<file path="config.mk">
export PLATFORM = asap7
export DESIGN_NAME = full_mat_loader
export DESIGN_NICKNAME = d
export VERILOG_FILES = /design/src/rtl/full_mat_pkg.sv /design/src/rtl/full_mat_bank.sv /design/src/rtl/full_mat_loader.sv
export SDC_FILE = /design/constraint.sdc
export NUM_CORES = 1
export LEC_CHECK = 0
export ABC_AREA = 1
export BUFFER_PORTS_ARGS = -buffer_cell BUFx2_ASAP7_75t_R
export CORE_ASPECT_RATIO = 1.25
export CORE_MARGIN = 1
export CORE_UTILIZATION = 41
export CORNER = BC
export CTS_BUF_LIST = BUFx8_ASAP7_75t_R
export CTS_CLUSTER_SIZE = 28
export DETAILED_ROUTE_END_ITERATION = 8
export PLACE_DENSITY = 0.65
export SYNTH_ARGS = -nofsm -noshare
export SYNTH_HDL_FRONTEND = slang
export SYNTH_SLANG_ARGS = --single-unit
export TNS_END_PERCENT = 100
</file>
<file path="constraint.sdc">
# times in ps, capacitances in fF
create_clock -name clk -period 210 [get_ports clk]
set_input_delay 42 -clock clk [delete_from_list [all_inputs] [get_ports clk]]
set_output_delay 42 -clock clk [all_outputs]
set_load 0.5 [all_outputs]
</file>
<file path="src/rtl/full_mat_pkg.sv">
`default_nettype none
// ============================================================================
// Module      : full_mat_pkg
// Description : Shared types and default sizes for full_mat and its loader.
// Revision    : 1.0 - initial release
// ============================================================================
package full_mat_pkg;

    localparam int MAT_N      = 4;
    localparam int MAT_DATA_W = 32;

    typedef enum logic [1:0] {
        EMPTY   = 2'd0,
        FILLING = 2'd1,
        FULL    = 2'd2
    } bank_state_t;

    typedef logic [MAT_N*MAT_N-1:0][MAT_DATA_W-1:0] mat_t;

endpackage
`default_nettype wire

</file>
<file path="src/rtl/full_mat_bank.sv">
`default_nettype none
// ============================================================================
// Module      : full_mat_bank
// Description : One N*N element register bank, indexed write, flat read.
// Revision    : 1.0 - initial release
// ============================================================================
module full_mat_bank
    import full_mat_pkg::*;
#(
    parameter int N      = MAT_N,
    parameter int DATA_W = MAT_DATA_W,
    parameter int IDX_W  = $clog2(N*N)
) (
    input  logic                     clk,
    input  logic                     reset_n,
    input  logic                     i_we,
    input  logic [IDX_W-1:0]         i_idx,
    input  logic [DATA_W-1:0]        i_data,
    output logic [N*N*DATA_W-1:0]    o_data
);

    logic [N*N-1:0][DATA_W-1:0] r_mem;

    always_ff @(posedge clk or negedge reset_n) begin
        if (!reset_n) begin
            r_mem <= '0;
        end else if (i_we) begin
            r_mem[i_idx] <= i_data;
        end
    end

    assign o_data = r_mem;

endmodule
`default_nettype wire

</file>
<file path="src/rtl/full_mat_loader.sv">
`default_nettype none
// ============================================================================
// Module      : full_mat_loader
// Description : Ping-pong staging of a row-major element stream into full
//               N*N matrices presented to full_mat over valid/ready.
// Revision    : 1.0 - initial release
// ============================================================================
module full_mat_loader
    import full_mat_pkg::*;
#(
    parameter int N      = MAT_N,
    parameter int DATA_W = MAT_DATA_W
) (
    input  logic                     clk,
    input  logic                     reset_n,
    input  logic                     in_valid,
    input  logic [DATA_W-1:0]        in_data,
    input  logic                     in_last,
    output logic                     in_ready,
    output logic                     mat_valid,
    output logic [N*N*DATA_W-1:0]    mat_data,
    input  logic                     mat_ready,
    output logic                     frame_err,
    output logic [15:0]              frame_cnt
);

    localparam int               IDX_W      = $clog2(N*N);
    localparam logic [IDX_W-1:0] c_last_idx = IDX_W'(N*N-1);

    bank_state_t             r_state     [2];
    bank_state_t             w_state_nxt [2];
    logic                    r_wr_bank;
    logic                    w_wr_bank_nxt;
    logic                    r_rd_bank;
    logic                    w_rd_bank_nxt;
    logic [IDX_W-1:0]        r_idx;
    logic [IDX_W-1:0]        w_idx_nxt;
    logic                    r_frame_err;
    logic                    w_frame_err_nxt;
    logic [15:0]             r_frame_cnt;
    logic [15:0]             w_frame_cnt_nxt;
    logic                    w_accept;
    logic                    w_xfer;
    logic [1:0]              w_we;
    logic [N*N*DATA_W-1:0]   w_rdata [2];

    // Handshake outputs depend only on registered bank state and pointers.
    assign in_ready  = (r_state[r_wr_bank] != FULL);
    assign mat_valid = (r_state[r_rd_bank] == FULL);
    assign mat_data  = w_rdata[r_rd_bank];
    assign frame_err = r_frame_err;
    assign frame_cnt = r_frame_cnt;

    assign w_accept  = in_valid && in_ready;
    assign w_xfer    = mat_valid && mat_ready;

    always_ff @(posedge clk or negedge reset_n) begin
        if (!reset_n) begin
            r_state[0]  <= EMPTY;
            r_state[1]  <= EMPTY;
            r_wr_bank   <= 1'b0;
            r_rd_bank   <= 1'b0;
            r_idx       <= '0;
            r_frame_err <= 1'b0;
            r_frame_cnt <= 16'd0;
        end else begin
            r_state[0]  <= w_state_nxt[0];
            r_state[1]  <= w_state_nxt[1];
            r_wr_bank   <= w_wr_bank_nxt;
            r_rd_bank   <= w_rd_bank_nxt;
            r_idx       <= w_idx_nxt;
            r_frame_err <= w_frame_err_nxt;
            r_frame_cnt <= w_frame_cnt_nxt;
        end
    end

    always_comb begin
        w_state_nxt[0]  = r_state[0];
        w_state_nxt[1]  = r_state[1];
        w_wr_bank_nxt   = r_wr_bank;
        w_rd_bank_nxt   = r_rd_bank;
        w_idx_nxt       = r_idx;
        w_frame_err_nxt = 1'b0;
        w_frame_cnt_nxt = r_frame_cnt;
        w_we            = 2'b00;

        if (w_accept) begin
            w_we[r_wr_bank] = 1'b1;
            if (r_idx == c_last_idx) begin
                // A missing last still completes the matrix, but is flagged.
                w_state_nxt[r_wr_bank] = FULL;
                w_idx_nxt              = '0;
                w_wr_bank_nxt          = ~r_wr_bank;
                w_frame_err_nxt        = ~in_last;
            end else if (in_last) begin
                w_state_nxt[r_wr_bank] = EMPTY;
                w_idx_nxt              = '0;
                w_frame_err_nxt        = 1'b1;
            end else begin
                w_state_nxt[r_wr_bank] = FILLING;
                w_idx_nxt              = r_idx + 1'b1;
            end
        end

        // Accept targets a non-FULL bank and transfer a FULL one, so both
        // can be applied in the same cycle without colliding.
        if (w_xfer) begin
            w_state_nxt[r_rd_bank] = EMPTY;
            w_rd_bank_nxt          = ~r_rd_bank;
            w_frame_cnt_nxt        = r_frame_cnt + 16'd1;
        end
    end

    for (genvar gi = 0; gi < 2; gi++) begin : g_bank
        full_mat_bank #(
            .N      (N),
            .DATA_W (DATA_W)
        ) u_bank (
            .clk     (clk),
            .reset_n (reset_n),
            .i_we    (w_we[gi]),
            .i_idx   (r_idx),
            .i_data  (in_data),
            .o_data  (w_rdata[gi])
        );
    end

endmodule
`default_nettype wire

</file>
-- Word-level counts from Yosys, hierarchy flattened
Cells that the tools add are included.
W data, S select, Z words.
- flip-flop bits (word level): 1051
- bits of input ports: 37
- output and inout bits: 531
- word-level logic and storage cells: 103
- add/subtract/negate cells: 2
- magnitude comparators: 8
- equal/unequal tests: 3
- mux-type cells: 29
- bitwise operators: 15
- reductions and logical operators: 7
- operator list (cell ; number):
    $mux W512 ; 3
    $bwmux W512 ; 2
    $demux W32 S4 ; 1
    $mux W32 ; 1
    $mux W4 ; 6
    $mux W2 ; 9
    $add A16 B1 Y16 const B ; 1
    $and A4 B4 Y4 ; 2
    $not A4 Y4 ; 2
    $logic_and A1 B1 Y1 ; 6
    $lt A4 B5 Y1 const B ; 1
    $add A4 B1 Y4 const B ; 1
    $and A2 B2 Y2 ; 2
    $demux W2 S1 ; 2
    $eq A4 B4 Y1 const B ; 1
    $ge A2 B2 Y1 const B ; 2
    $ge A4 B1 Y1 const B ; 1
    $lt A2 B1 Y1 const B ; 2
    $mux W1 ; 4
    $not A1 Y2 ; 2
    $not A2 Y2 ; 2
    $or A2 B2 Y2 ; 2
    $not A1 Y1 ; 3
    $eq A2 B2 Y1 const B ; 1
    5 further kinds ; 5

-- Logic depth before layout (Yosys ltp)
Gate-level depths: netlist of the first run.
- word-level depth: 12
- gate-level depth with buffers: 10
- mapped depth without buffers: 8

-- Hierarchy
From an unflattened synthesis of the first run, not the netlist that was laid out.
- cell total of the unflattened synthesis: 7054
- area total of the unflattened synthesis: 993.642 µm²
- by module, submodules not included (module ; instances ; cells an instance ; area an instance (µm²) ; seq. area each (µm²)):
    full_mat_bank at g_bank[1].u_bank ; 1 ; 2872 ; 436.190 ; 194.089
    full_mat_bank at g_bank[0].u_bank ; 1 ; 2871 ; 434.207 ; 194.089
    full_mat_loader ; 1 ; 1311 ; 123.245 ; 10.235

-- Worst setup path before layout of the first run
OpenSTA, ideal clock, no wires.
- path kind: register to register
- from: reg r_wr_bank
- to: reg g_bank[0].u_bank.r_mem, in the netlist g_bank[0].u_bank.o_data[227]
- setup time: 15.4 ps
- arrival time: 196.8 ps
- data required time: 194.6 ps
- path slack: -2.2 ps
- cell stages (with the launch flop): 10
- buffers on the path: 2
- period minus slack after synthesis: 212.2 ps
- path through: DFFASRHQNx1 -> INVx1 -> NOR2x1 -> NAND2x1 -> BUFx6f -> INVx6 -> NAND2x2 -> BUFx4f -> NAND2x1 -> OAI21x1
- cells in the longest elaborated chain, start to end: 7
- elaborated cells between the ends (all ways): 12
- classes of those cells: 2 x order compare; 1 x eq/ne; 6 x mux; 1 x bitwise; 2 x reduce/logical
- ends and longest elaborated chain (element ; RTL line ; text):
    start: declaration ; full_mat_loader.sv:32 ; logic r_wr_bank;
    start signal: assignment ; full_mat_loader.sv:69 ; r_wr_bank <= w_wr_bank_nxt;
    $not A1 Y2 (not written as such) ; full_mat_loader.sv:48 ; assign in_ready = (r_state[r_wr_bank] != FULL);
    $mux W2 (not written as such) (3 in a row) ; full_mat_loader.sv:48 ;
    $ne A2 B2 Y1 ; full_mat_loader.sv:48 ;
    $logic_and A1 B1 Y1 ; full_mat_loader.sv:54 ; assign w_accept = in_valid && in_ready;
    $mux W2 (*) ; full_mat_loader.sv:87 ; if (w_accept) begin
    end signal: indexed assignment ; full_mat_bank.sv:28 ; r_mem[i_idx] <= i_data;
    end: declaration ; full_mat_bank.sv:22 ; logic [N*N-1:0][DATA_W-1:0] r_mem;
Mark *: on every way between the ends. The rest lies on a longest branch, timed or not. The select of a mux whose other input is x is not followed.
A chain may end at the register's enable or synchronous reset.

-- Worst setup path after layout of the first run
- from: reg r_rd_bank
- to: out mat_data[138]
- cells in the longest elaborated chain, start to end: 4
- ends and longest elaborated chain (element ; RTL line ; text):
    start: declaration ; full_mat_loader.sv:34 ; logic r_rd_bank;
    start signal: assignment ; full_mat_loader.sv:70 ; r_rd_bank <= w_rd_bank_nxt;
    $not A1 Y2 (not written as such) ; full_mat_loader.sv:50 ; assign mat_data = w_rdata[r_rd_bank];
    $mux W512 (not written as such) (3 in a row) ; full_mat_loader.sv:50 ;
    end: declaration ; full_mat_loader.sv:21 ; output logic [N*N*DATA_W-1:0] mat_data,
No other way between the ends. The select of a mux whose other input is x is not followed.

==> results of run 1 <==
==> final timing paths <==
kind,slack [ps],endpoint,from,cells past startpoint
worst max-delay path,-88,mat_data[138],r_rd_bank,6
worst max register to register,-24,frame_cnt[5],r_rd_bank,10
worst min-delay path,12,g_bank[1].u_bank.o_data[191],in_data[31],4
min in group asynchronous,20,g_bank[0].u_bank.o_data[383],reset_n,4
worst min register to register,37,g_bank[0].u_bank.o_data[172],g_bank[0].u_bank.o_data[172],1
max in group asynchronous,122,g_bank[1].u_bank.o_data[342],reset_n,5
==> through the flow <==
step / cells / hold WS, ps / cell area (µm²)
2_1_floorplan: 6085 / 25.10 / 814.3
3_3_place_gp: 7128 / 36.82 / 882.9
3_5_place_dp: 7128 / 37.11 / 882.9
4_1_cts: 7391 / 0.3668 / 918.3
5_1_grt: 7407 / 3.766 / 921.9
6_report: 7407 / 11.58 / 921.9
==> power groups by stage <==
| stage | combinational (W) | clock (W) | sequential, W |
|---|---|---|---|
| 2_1_floorplan | 0.00923 | 0 | 0.0129 |
| 3_3_place_gp | 0.0136 | 0 | 0.0131 |
| 3_5_place_dp | 0.0137 | 0 | 0.0131 |
| 4_1_cts | 0.0139 | 0.00624 | 0.0129 |
| 5_1_grt | 0.0148 | 0.00649 | 0.0131 |
| 6_report | 0.0141 | 0.00619 | 0.0129 |
==> cell type report <==
cell class,count,share of cell area [%]
sequential,1051,43.22
inverter,322,1.556
tap,446,1.411
timing repair inverter,1,0.009489
timing repair buffer,1095,11.19
clock inverter,52,0.2831
clock buffer,158,2.999
multi-input combinational,3231,34.34
tie,1051,4.987
==> repair_timing <==
action                                  in CTS  in global routing
pin swaps                                    4                  6
hold buffers                                50                  0
endpoints found under the hold margin      321                  0
endpoints found under the setup margin    1013               1487
cloned                                       0                  7
gates resized for setup                     25                 42
setup buffers                                3                  9
==> cells by family after synthesis <==
kind of cell / Yosys count / share of synthesized area (%)
compound gates: 1652 / 22.76
xor+xnor: 14 / 0.2922
buf+inv: 752 / 6.985
flops: 1051 / 51.85
other cells: 1 / 0.005693
simple gates: 1565 / 18.10
==> flip-flops by register name, indices dropped and copies added (netlist names) <==
signal / count
r_state: 4
frame_cnt: 16
r_wr_bank: 1
r_rd_bank: 1
frame_err: 1
r_idx: 4
g_bank.u_bank.o_data: 1024
==> critical path, cell delays in order, from the launching register on <==
cell         delay [ps]
DFFASRHQNx1          48
BUFx6f               19
BUFx12f              20
BUFx12f              19
NOR2x1               12
AO21x1               20
BUFx2                16
==> placed cells by master, fill, tap and decap left out, drive strengths merged <==
cell type | netlist | routed
AOI22 | 3 | 3
OR3 | 1 | 1
AND2 | 266 | 266
AO21 | 614 | 614
DFFASRHQN | 1051 | 1051
NOR3 | 1 | 1
AND3 | 7 | 7
AOI21 | 259 | 259
XNOR2 | 1 | 1
OR4 | 6 | 6
INV | 322 | 375
XOR2 | 13 | 13
NAND2 | 716 | 716
OAI21 | 771 | 771
TIEHI | 1 | 1051
NAND3 | 6 | 6
OA21 | 3 | 3
BUF | 430 | 1253
OR2 | 2 | 2
NOR2 | 558 | 558
OAI22 | 2 | 2
AND4 | 2 | 2
==> metal layers <==
metal	vias up	track usage [%]
M1	18748	-
M7	-	0
M3	3329	22.34
M4	415	3.054
M2	30952	27.79
M6	0	0
M5	4	1.865
==> flow_summary.json, run 1 <==
{
  "ys_top_cells_by_count": "1,051 x DFFASRHQNx1, 771 x OAI21x1, 707 x NAND2x1",
  "rsz0062_at_grt": "yes",
  "clkSlewWorstSetupHoldPaths_ps": 12,
  "post-route-period-util_pct": 142.1,
  "min_path_type": "primary input to register",
  "p_leak_nw": 508.0,
  "start_util_pct": 41.35,
  "yosysMostFrequentCell": "DFFASRHQNx1",
  "fill_cells": 9452,
  "ys_seq_area_share_pct": 51.85,
  "wl_m2_mm": 7.266,
  "setup_viol": 1173,
  "async_reset_ff_share_pct": 100.0,
  "drt-vias-per-instance": 7.216,
  "n_antenna_cell": 0,
  "switching_share_pct": 35.97,
  "cts_buffer_depth": 3,
  "relSlewSlack_pct": 54.91,
  "ys.flop_type": "DFFASRHQNx1",
  "syn_to_final_growth_pct": 19.98,
  "worstMarginPinSlew_ps": 144.3,
  "wl_mm": 19.51,
  "final_util_pct": 49.61,
  "multi_input_area_um2": 316.6,
  "clock_skew_ps": 6.054,
  "wl_m3_mm": 9.524,
  "synth_top_cell_by_area": "DFFASRHQNx1",
  "fin_ws_ps": -88.32,
  "ioPinCount": 568,
  "switchingPower_w": 0.01195,
  "grt_overflow": 0,
  "pwr-share-comb_pct": 42.4,
  "routabilityCongestion": 0.5756,
  "ys_ff_latch": 1051,
  "vdd_drop_max_v": 0.01071,
  "yosysUniqueCellTypes": 31,
  "fmax_ghz": 3.352,
  "die-height_um": 50.40,
  "drtAntennaViolNets": 0,
  "dr.first_iter.drc_count": 1009,
  "start_kind": "register",
  "hpwl_mm": 14.35,
  "cts.sink_count": 1051,
  "vias": 53448,
  "final_layout_size_suffix_gt1_share_pct": 22.84,
  "netlist.area_leader.share_pct": 51.85,
  "yosys_warnings": 1,
  "p_int_w": 0.02127,
  "wl_m4_mm": 2.305,
  "fp.dieArea_um2": 2052,
  "final_nets": 6907,
  "tns_ps": -44204,
  "num_rows": 178,
  "grt_pass1_vias": 47003,
  "p_total_w": 0.03322,
  "netlist_instances": 5035,
  "cap_violations": 0,
  "fin_crit_ps": 298.3,
  "grt_pass1_wl_mm": 28.74,
  "seqCellArea_um2": 398.4,
  "clk_latency_ps": 79,
  "route.detailed.drc": 0,
  "hold_violations": 0,
  "status": "complete, but fails checks",
  "cp.arrival_ps": 256,
  "core_um2": 1858,
  "dr.pass1.iters": 5,
  "grt_max_degree": 66,
  "syn_avg_cell_area_um2": 0.1526,
  "worst_ep_required_time_ps": 168,
  "wl_per_cell_um": 2.633,
  "synth_area_um2": 768.4,
  "cp_max_fo": 18,
  "htreeDepth": 3,
  "io_buffers": 567,
  "power_density_nw_per_um2": 36040,
  "drv_slew": 0,
  "share_seq_of_total_power_pct": 38.9,
  "root_buffer": "BUFx8",
  "place_ws_ps": -11.72,
  "grtUsageTotal_pct": 11.19,
  "synth_area_leaders": "DFFASRHQNx1 52%, OAI21x1 12%, NAND2x1 8.0%, AO21x1 7.0%, NOR2x1 6.1%",
  "die_w_um": 40.72,
  "cp-end-kind": "output pin",
  "cts_tree": "done",
  "violations": "negative setup slack",
  "cts_buffers": 117,
  "power.share.clock_pct": 18.6,
  "worstSetupPathType": "register to output pin"
}
(Power assumes the default switching activity.)
==> inputs of run 2 (changes only) <==
--- a/config.mk
+++ b/config.mk
@@ -9,12 +9,12 @@
 export BUFFER_PORTS_ARGS = -buffer_cell BUFx2_ASAP7_75t_R
 export CORE_ASPECT_RATIO = 1.25
 export CORE_MARGIN = 1
-export CORE_UTILIZATION = 41
+export CORE_UTILIZATION = 55
 export CORNER = BC
 export CTS_BUF_LIST = BUFx8_ASAP7_75t_R
 export CTS_CLUSTER_SIZE = 28
 export DETAILED_ROUTE_END_ITERATION = 8
-export PLACE_DENSITY = 0.65
+export PLACE_DENSITY = 0.81
 export SYNTH_ARGS = -nofsm -noshare
 export SYNTH_HDL_FRONTEND = slang
 export SYNTH_SLANG_ARGS = --single-unit
==> run 2 against run 1 <==
  * The run still ends with negative setup slack unresolved
  * Clock-buffer cell count down 10
  * Clock power decreased by 4.0%
  * Flip-flop and latch count unchanged
  * Wire length increased by 1.6%
  * Via count is 2.2% higher
  * Combinational power increased by 16%
  * Critical path depth is 1 higher
  * Worst setup slack worse by 2.8 ps
  * Hold slack lost 0.15 ps
  * Design area rose by 2.2%
  * Sequential share of layout area decreased by 0.94 points
  * Power grew 6.7%
  * Critical path type unchanged
  * Largest power group unchanged
==> flow_summary.json, run 2 (synthesized netlist as in run 1, its figures left out) <==
{
  "status": "complete, but fails checks",
  "violations": "negative setup slack",
  "start_kind": "register",
  "cts_buffer_depth": 3,
  "cts.sink_count": 1051,
  "drv_slew": 0,
  "p_int_w": 0.02275,
  "worst_hold_path.num_cells": 4,
  "start_util_pct": 55.37,
  "worstMarginPinSlew_ps": 143.7,
  "io_buffers": 567,
  "fmax_ghz": 3.321,
  "cts_buffers": 112,
  "timing.hold.ws_ps": 11.43,
  "power.share.clock_pct": 16.8,
  "p_leak_nw": 532.9,
  "root_buffer": "BUFx8",
  "fin_cells": 7350,
  "placed_cell_area_um2": 874.0,
  "final_nets": 6916,
  "tns_ps": -50538,
  "switching_share_pct": 35.81,
  "dr.first_iter.drc_count": 1391,
  "hold_violations": 0,
  "worst_ep_required_time_ps": 168,
  "cp.arrival_ps": 259,
  "cp_max_fo": 7,
  "cts_tree": "done",
  "wl_per_cell_um": 2.695,
  "vdd_drop_max_v": 0.01179,
  "fp.dieArea_um2": 1551,
  "post-place-cells": 7005,
  "rsz0062_at_grt": "yes",
  "grt_pass1_vias": 48273,
  "cap_violations": 0,
  "grt_pass1_wl_mm": 28.62,
  "worstSetupPathType": "register to output pin",
  "clock_skew_ps": 5.924,
  "die-height_um": 43.79,
  "ioPinCount": 568,
  "most-common-layout-cells": "1,051 x DFFASRHQNx1, 1,051 x TIEHIx1, 771 x OAI21x1",
  "core_um2": 1388,
  "power_density_nw_per_um2": 37620,
  "hpwl_mm": 14.05,
  "cp-end-kind": "output pin",
  "vias": 54630,
  "htreeDepth": 3,
  "switchingPower_w": 0.01269,
  "grt_overflow": 0,
  "p_total_w": 0.03545,
  "clk_latency_ps": 78,
  "fin_ws_ps": -91.08,
  "num_rows": 154,
  "reg2reg_depth": 9,
  "syn_to_final_growth_pct": 22.64,
  "fill_cells": 6652,
  "fin_crit_ps": 301.1,
  "n_antenna_cell": 0,
  "relSlewSlack_pct": 55.09,
  "drtAntennaViolNets": 0,
  "setup_viol": 1323,
  "clkSlewWorstSetupHoldPaths_ps": 14,
  "min_path_type": "primary input to register",
  "post-route-period-util_pct": 143.4,
  "routabilityCongestion": 0.5805,
  "share_seq_of_total_power_pct": 37.0,
  "largest_reg_flops": 1024,
  "wl_mm": 19.81,
  "grt_max_degree": 62,
  "die_w_um": 35.43,
  "route.detailed.drc": 0,
  "grtUsageTotal_pct": 14.64,
  "design_area_um2": 942.3,
  "final_layout_size_suffix_gt1_share_pct": 24.38,
  "dr.pass1.iters": 5,
  "pwr-share-comb_pct": 46.3,
  "drt-vias-per-instance": 7.433
}
-- run 2: cell count changes in the layout (fill, tap and decap cells not counted), moves of 10 or more --
cell,delta
AO21x1,-24
INVx1,-10
BUFx6f,-47
NOR2x1,-71
AND2x2,-61
BUFx12f,+63
BUFx2,-171
AND2x4,+61
AO21x2,+24
NOR2x2,+71
BUFx3,+148
-- run 2: final timing paths --
| path | slack, ps | from | end |
|---|---|---|---|
| min in group asynchronous | 16 | reset_n | g_bank[0].u_bank.o_data[203] |
| max in group asynchronous | 113 | reset_n | g_bank[0].u_bank.o_data[48] |
| min reg2reg | 37 | g_bank[0].u_bank.o_data[297] | g_bank[0].u_bank.o_data[297] |
| max reg2reg | -49 | r_rd_bank | frame_cnt[13] |
| min | 11 | in_data[23] | g_bank[1].u_bank.o_data[183] |
| max | -91 | r_rd_bank | mat_data[490] |
-- run 2: layout make-up --
cell class,instances,area (µm²),share of cell area [%]
Timing Repair Buffer,1109,119.0,12.63
Tap cell,386,11.26,1.194
Timing Repair inverter,1,0.1021,0.01083
Clock buffer,148,25.89,2.748
Inverter,322,14.35,1.522
Tie cell,1051,45.97,4.878
Clock inverter,51,2.683,0.2847
Sequential cell,1051,398.4,42.28
Multi-Input combinational cell,3231,324.7,34.45
-- run 2: power by group through the flow --
stage | Sequential, W | Clock, W | Combinational [W]
floorplan | 0.0129 | 0 | 0.00923
global placement | 0.0131 | 0 | 0.0134
detailed placement | 0.0131 | 0 | 0.0135
CTS | 0.0130 | 0.00594 | 0.0143
global route | 0.0132 | 0.00618 | 0.0171
finish | 0.0131 | 0.00594 | 0.0164
-- run 2: layer usage --
metal	vias to the layer above	wire length (µm)	GRT usage, %
M1	18760	-	-
M2	30745	6226	36.39
M3	4743	9684	29.04
M4	382	3520	4.703
M5	0	376	2.201
M6	0	0	0
M7	-	0	0
-- run 2: stage by stage --
stage,utilization [%],setup slack [ps]
after detailed placement,62.99,-13.94
after floorplan,-,1.361
final,67.91,-91.08
after global placement,62.99,-9.258
after CTS,65.88,-94.16
after global routing,67.91,-103.4
-- run 2: repair_timing --
action,4_1_cts,5_1_grt
pin swaps,31,42
hold buffers,41,0
setup endpoints to repair,1165,1499
endpoints found under the hold margin,202,0
gates resized for setup,144,432
setup buffers,10,45
cloned,12,45
-- run 2: critical path, cell delays in order (launching register included) --
cell and delay [ps]:
DFFASRHQNx1 52, BUFx6f 23, BUFx12f 16, BUFx12f 21
BUFx12f 14, AND2x4 16, AOI21x1 9, BUFx3 14
==> inputs of run 3 (changes only) <==
--- a/config.mk
+++ b/config.mk
@@ -5,7 +5,6 @@
 export SDC_FILE = /design/constraint.sdc
 export NUM_CORES = 1
 export LEC_CHECK = 0
-export ABC_AREA = 1
 export BUFFER_PORTS_ARGS = -buffer_cell BUFx2_ASAP7_75t_R
 export CORE_ASPECT_RATIO = 1.25
 export CORE_MARGIN = 1
@@ -14,8 +13,7 @@
 export CTS_BUF_LIST = BUFx8_ASAP7_75t_R
 export CTS_CLUSTER_SIZE = 28
 export DETAILED_ROUTE_END_ITERATION = 8
-export PLACE_DENSITY = 0.81
+export PLACE_DENSITY = 0.82
 export SYNTH_ARGS = -nofsm -noshare
 export SYNTH_HDL_FRONTEND = slang
 export SYNTH_SLANG_ARGS = --single-unit
-export TNS_END_PERCENT = 100
==> run 3 against run 2 <==
  * The flow still finishes with violations (negative setup slack)
  * Synthesized cell count down 6.3%
  * Clock-buffer cell count shrank 15
  * Largest cell class unchanged
  * Design area down 5.0%
  * First-iteration DRC count fell by 7.1%
  * Critical endpoint is now mat_data[46]
  * Sequential power down 5%
==> flow_summary.json, run 3 <==
{
  "synth_simple_gate_area_share_pct": 19.19,
  "grt_pass1_vias": 46218,
  "synth_comb_area_leader": "compound AO/OA/AOI/OAI gates",
  "timing.hold.ws_ps": 9.002,
  "route.detailed.drc": 0,
  "yosysUniqueCellTypes": 30,
  "power_density_nw_per_um2": 31250,
  "worst_ep_required_time_ps": 168,
  "worstMarginPinSlew_ps": 130.6,
  "async_reset_ff_share_pct": 100.0,
  "r2r-end": "frame_cnt[9]",
  "start_kind": "register",
  "status": "complete, but fails checks",
  "reg2reg_depth": 9,
  "most-common-layout-cells": "1,051 x DFFASRHQNx1, 1,051 x TIEHIx1, 997 x NOR2x1",
  "fin_ws_ps": -106.2,
  "tns_ps": -49443,
  "io_buffers": 567,
  "largest_reg_flops": 1024,
  "drv_slew": 0,
  "start_util_pct": 55.41,
  "ioPinCount": 568,
  "synthAdderAreaFrac_pct": 0,
  "clk_latency_ps": 78,
  "fmax_ghz": 3.162,
  "syn_to_final_growth_pct": 21.12,
  "num_rows": 151,
  "p_total_w": 0.02798,
  "htreeDepth": 3,
  "synth_compound_area_share_pct": 20.82,
  "dr.first_iter.drc_count": 1292,
  "ys_top_cells_by_count": "1,051 x DFFASRHQNx1, 997 x NOR2x1, 919 x AO21x1",
  "wl_per_cell_um": 2.710,
  "n_antenna_cell": 0,
  "crit_start": "r_rd_bank",
  "wl_mm": 18.77,
  "grtUsageTotal_pct": 14.65,
  "final_layout_size_suffix_gt1_share_pct": 28.55,
  "slowest_stage": "DFFASRHQNx1",
  "crit_top_cell": "BUFx12f",
  "placed_cell_area_um2": 838.9,
  "cp-end-kind": "output pin",
  "rsz0062_at_grt": "yes",
  "relSlewSlack_pct": 59.20,
  "netlist_instances": 4719,
  "worstSetupPathDepth": 8,
  "cap_violations": 0,
  "path_delay_family": "buffers and inverters",
  "wl_m3_mm": 9.073,
  "grt_overflow": 0,
  "vias": 51827,
  "min_path_type": "primary input to register",
  "syn_avg_cell_area_um2": 0.1567,
  "clkSlewWorstSetupHoldPaths_ps": 13,
  "path_cells": "BUFx6f > BUFx6f > BUFx12f > BUFx12f > BUFx12f > AND2x2 > AOI21x1 > BUFx2",
  "fp.dieArea_um2": 1496,
  "root_buffer": "BUFx8",
  "post-route-period-util_pct": 150.6,
  "post-place-cells": 6626,
  "grt_pass1_wl_mm": 27.76,
  "fin_crit_ps": 316.2,
  "crit_end": "mat_data[46]",
  "drt-vias-per-instance": 7.484,
  "r2r_slack_ps": -50,
  "final_nets": 6500,
  "wl_m2_mm": 5.936,
  "drtAntennaViolNets": 0,
  "yosys_warnings": 1,
  "core_um2": 1334,
  "fin_cells": 6925,
  "ys_ff_latch": 1051,
  "cts.sink_count": 1051,
  "cts_tree": "done",
  "die-height_um": 42.99,
  "grt_max_degree": 62,
  "ys_seq_area_share_pct": 53.89,
  "wl_m4_mm": 3.379,
  "routabilityCongestion": 0.5936,
  "hold_violations": 0,
  "yosysMostFrequentCell": "DFFASRHQNx1",
  "cts_buffer_depth": 3,
  "synth_top_cell_by_area": "DFFASRHQNx1",
  "hpwl_mm": 13.35,
  "clock_skew_ps": 6.247,
  "synth_area_leaders": "DFFASRHQNx1 54%, NOR2x1 12%, AO21x1 11%, AOI21x1 8.1%, AND2x2 6.2%",
  "crit_buf_inv": 6,
  "cpPeakStageDelay_ps": 47,
  "cp_max_fo": 17,
  "p_leak_nw": 534.6,
  "setup_viol": 1220,
  "cp.arrival_ps": 274,
  "dr.pass1.iters": 4,
  "cts_buffers": 112,
  "die_w_um": 34.79,
  "worstSetupPathType": "register to output pin",
  "synth_area_um2": 739.3,
  "netlist.area_leader.share_pct": 53.89,
  "design_area_um2": 895.4,
  "reg2reg_from": "r_rd_bank",
  "synth_xor_area_share_pct": 0.2623,
  "violations": "negative setup slack",
  "vdd_drop_max_v": 0.01241,
  "ys.flop_type": "DFFASRHQNx1"
}
[run 3: tightest hold or removal path, stage by stage]
cell	delay (ps)
BUFx2	16
INVx1	7
OR4x1	12
OA21x2	14
OAI21x1	7
[run 3: how the worst min path moves through the flow]
stage / start / endpoint / slack (ps) / cells after the start
after global routing: in_data[9] / g_bank[0].u_bank.o_data[41] / 3 / 2
after floorplan: reset_n / frame_cnt[0] / 25 / 0
after global placement: g_bank[0].u_bank.o_data[492] / g_bank[0].u_bank.o_data[492] / 47 / 2
after detailed placement: reset_n / g_bank[0].u_bank.o_data[443] / 46 / 1
after CTS: in_data[28] / g_bank[0].u_bank.o_data[220] / 0.5 / 2
final: in_valid / r_state[2] / 9 / 5
[run 3: what timing repair did]
action / in CTS / in global routing
resized for setup: 208 / 259
setup buffers: 16 / 18
hold buffers: 30 / 0
endpoints found under the setup margin: 921 / 1373
pin swaps: 26 / 47
endpoints found under the hold margin: 149 / 0
cloned: 16 / 26
[run 3: routing by layer]
layer / global-route usage [%] / share of wire [%]
M7: 0 / 0
M6: 0 / 0
M5: 2.492 / 2.0
M4: 5.593 / 18
M3: 28.71 / 48
M2: 35.83 / 32
[run 3: report_power, final]
part	total, W	internal (W)	switching, W
clock	0.00561	0.00293	0.00268
combinational	0.00994	0.00577	0.00417
sequential	0.0124	0.0105	0.00197
[run 3: cell type report]
type	count	area (µm²)
fill	6076	438.7
sequential	1051	398.4
multi-input combinational	3192	301.3
timing repair buffer	1022	110.1
tie	1051	45.97
clock buffer	133	23.27
tap	378	11.02
clock inverter	65	3.324
inverter	32	1.866
timing repair inverter	1	0.1895
[run 3: cell families (layout without fill, tap and decap cells)]
logic type | count (synthesis) | in the layout
AOI/OAI and AO/OA | 1564 | 1564
xor gates and xnor gates | 12 | 12
DFF | 1051 | 1051
buffers and inverters | 475 | 1253
and+or+nand+nor | 1616 | 1616
other | 1 | 1051
[run 3: per-stage QoR]
stage | util [%] | setup slack, ps
final | 67.12 | -106.2
after CTS | 65.99 | -98.44
after floorplan | - | 9.508
after global routing | 67.12 | -116.2
after global placement | 62.88 | -21.46
after detailed placement | 62.88 | -21.20
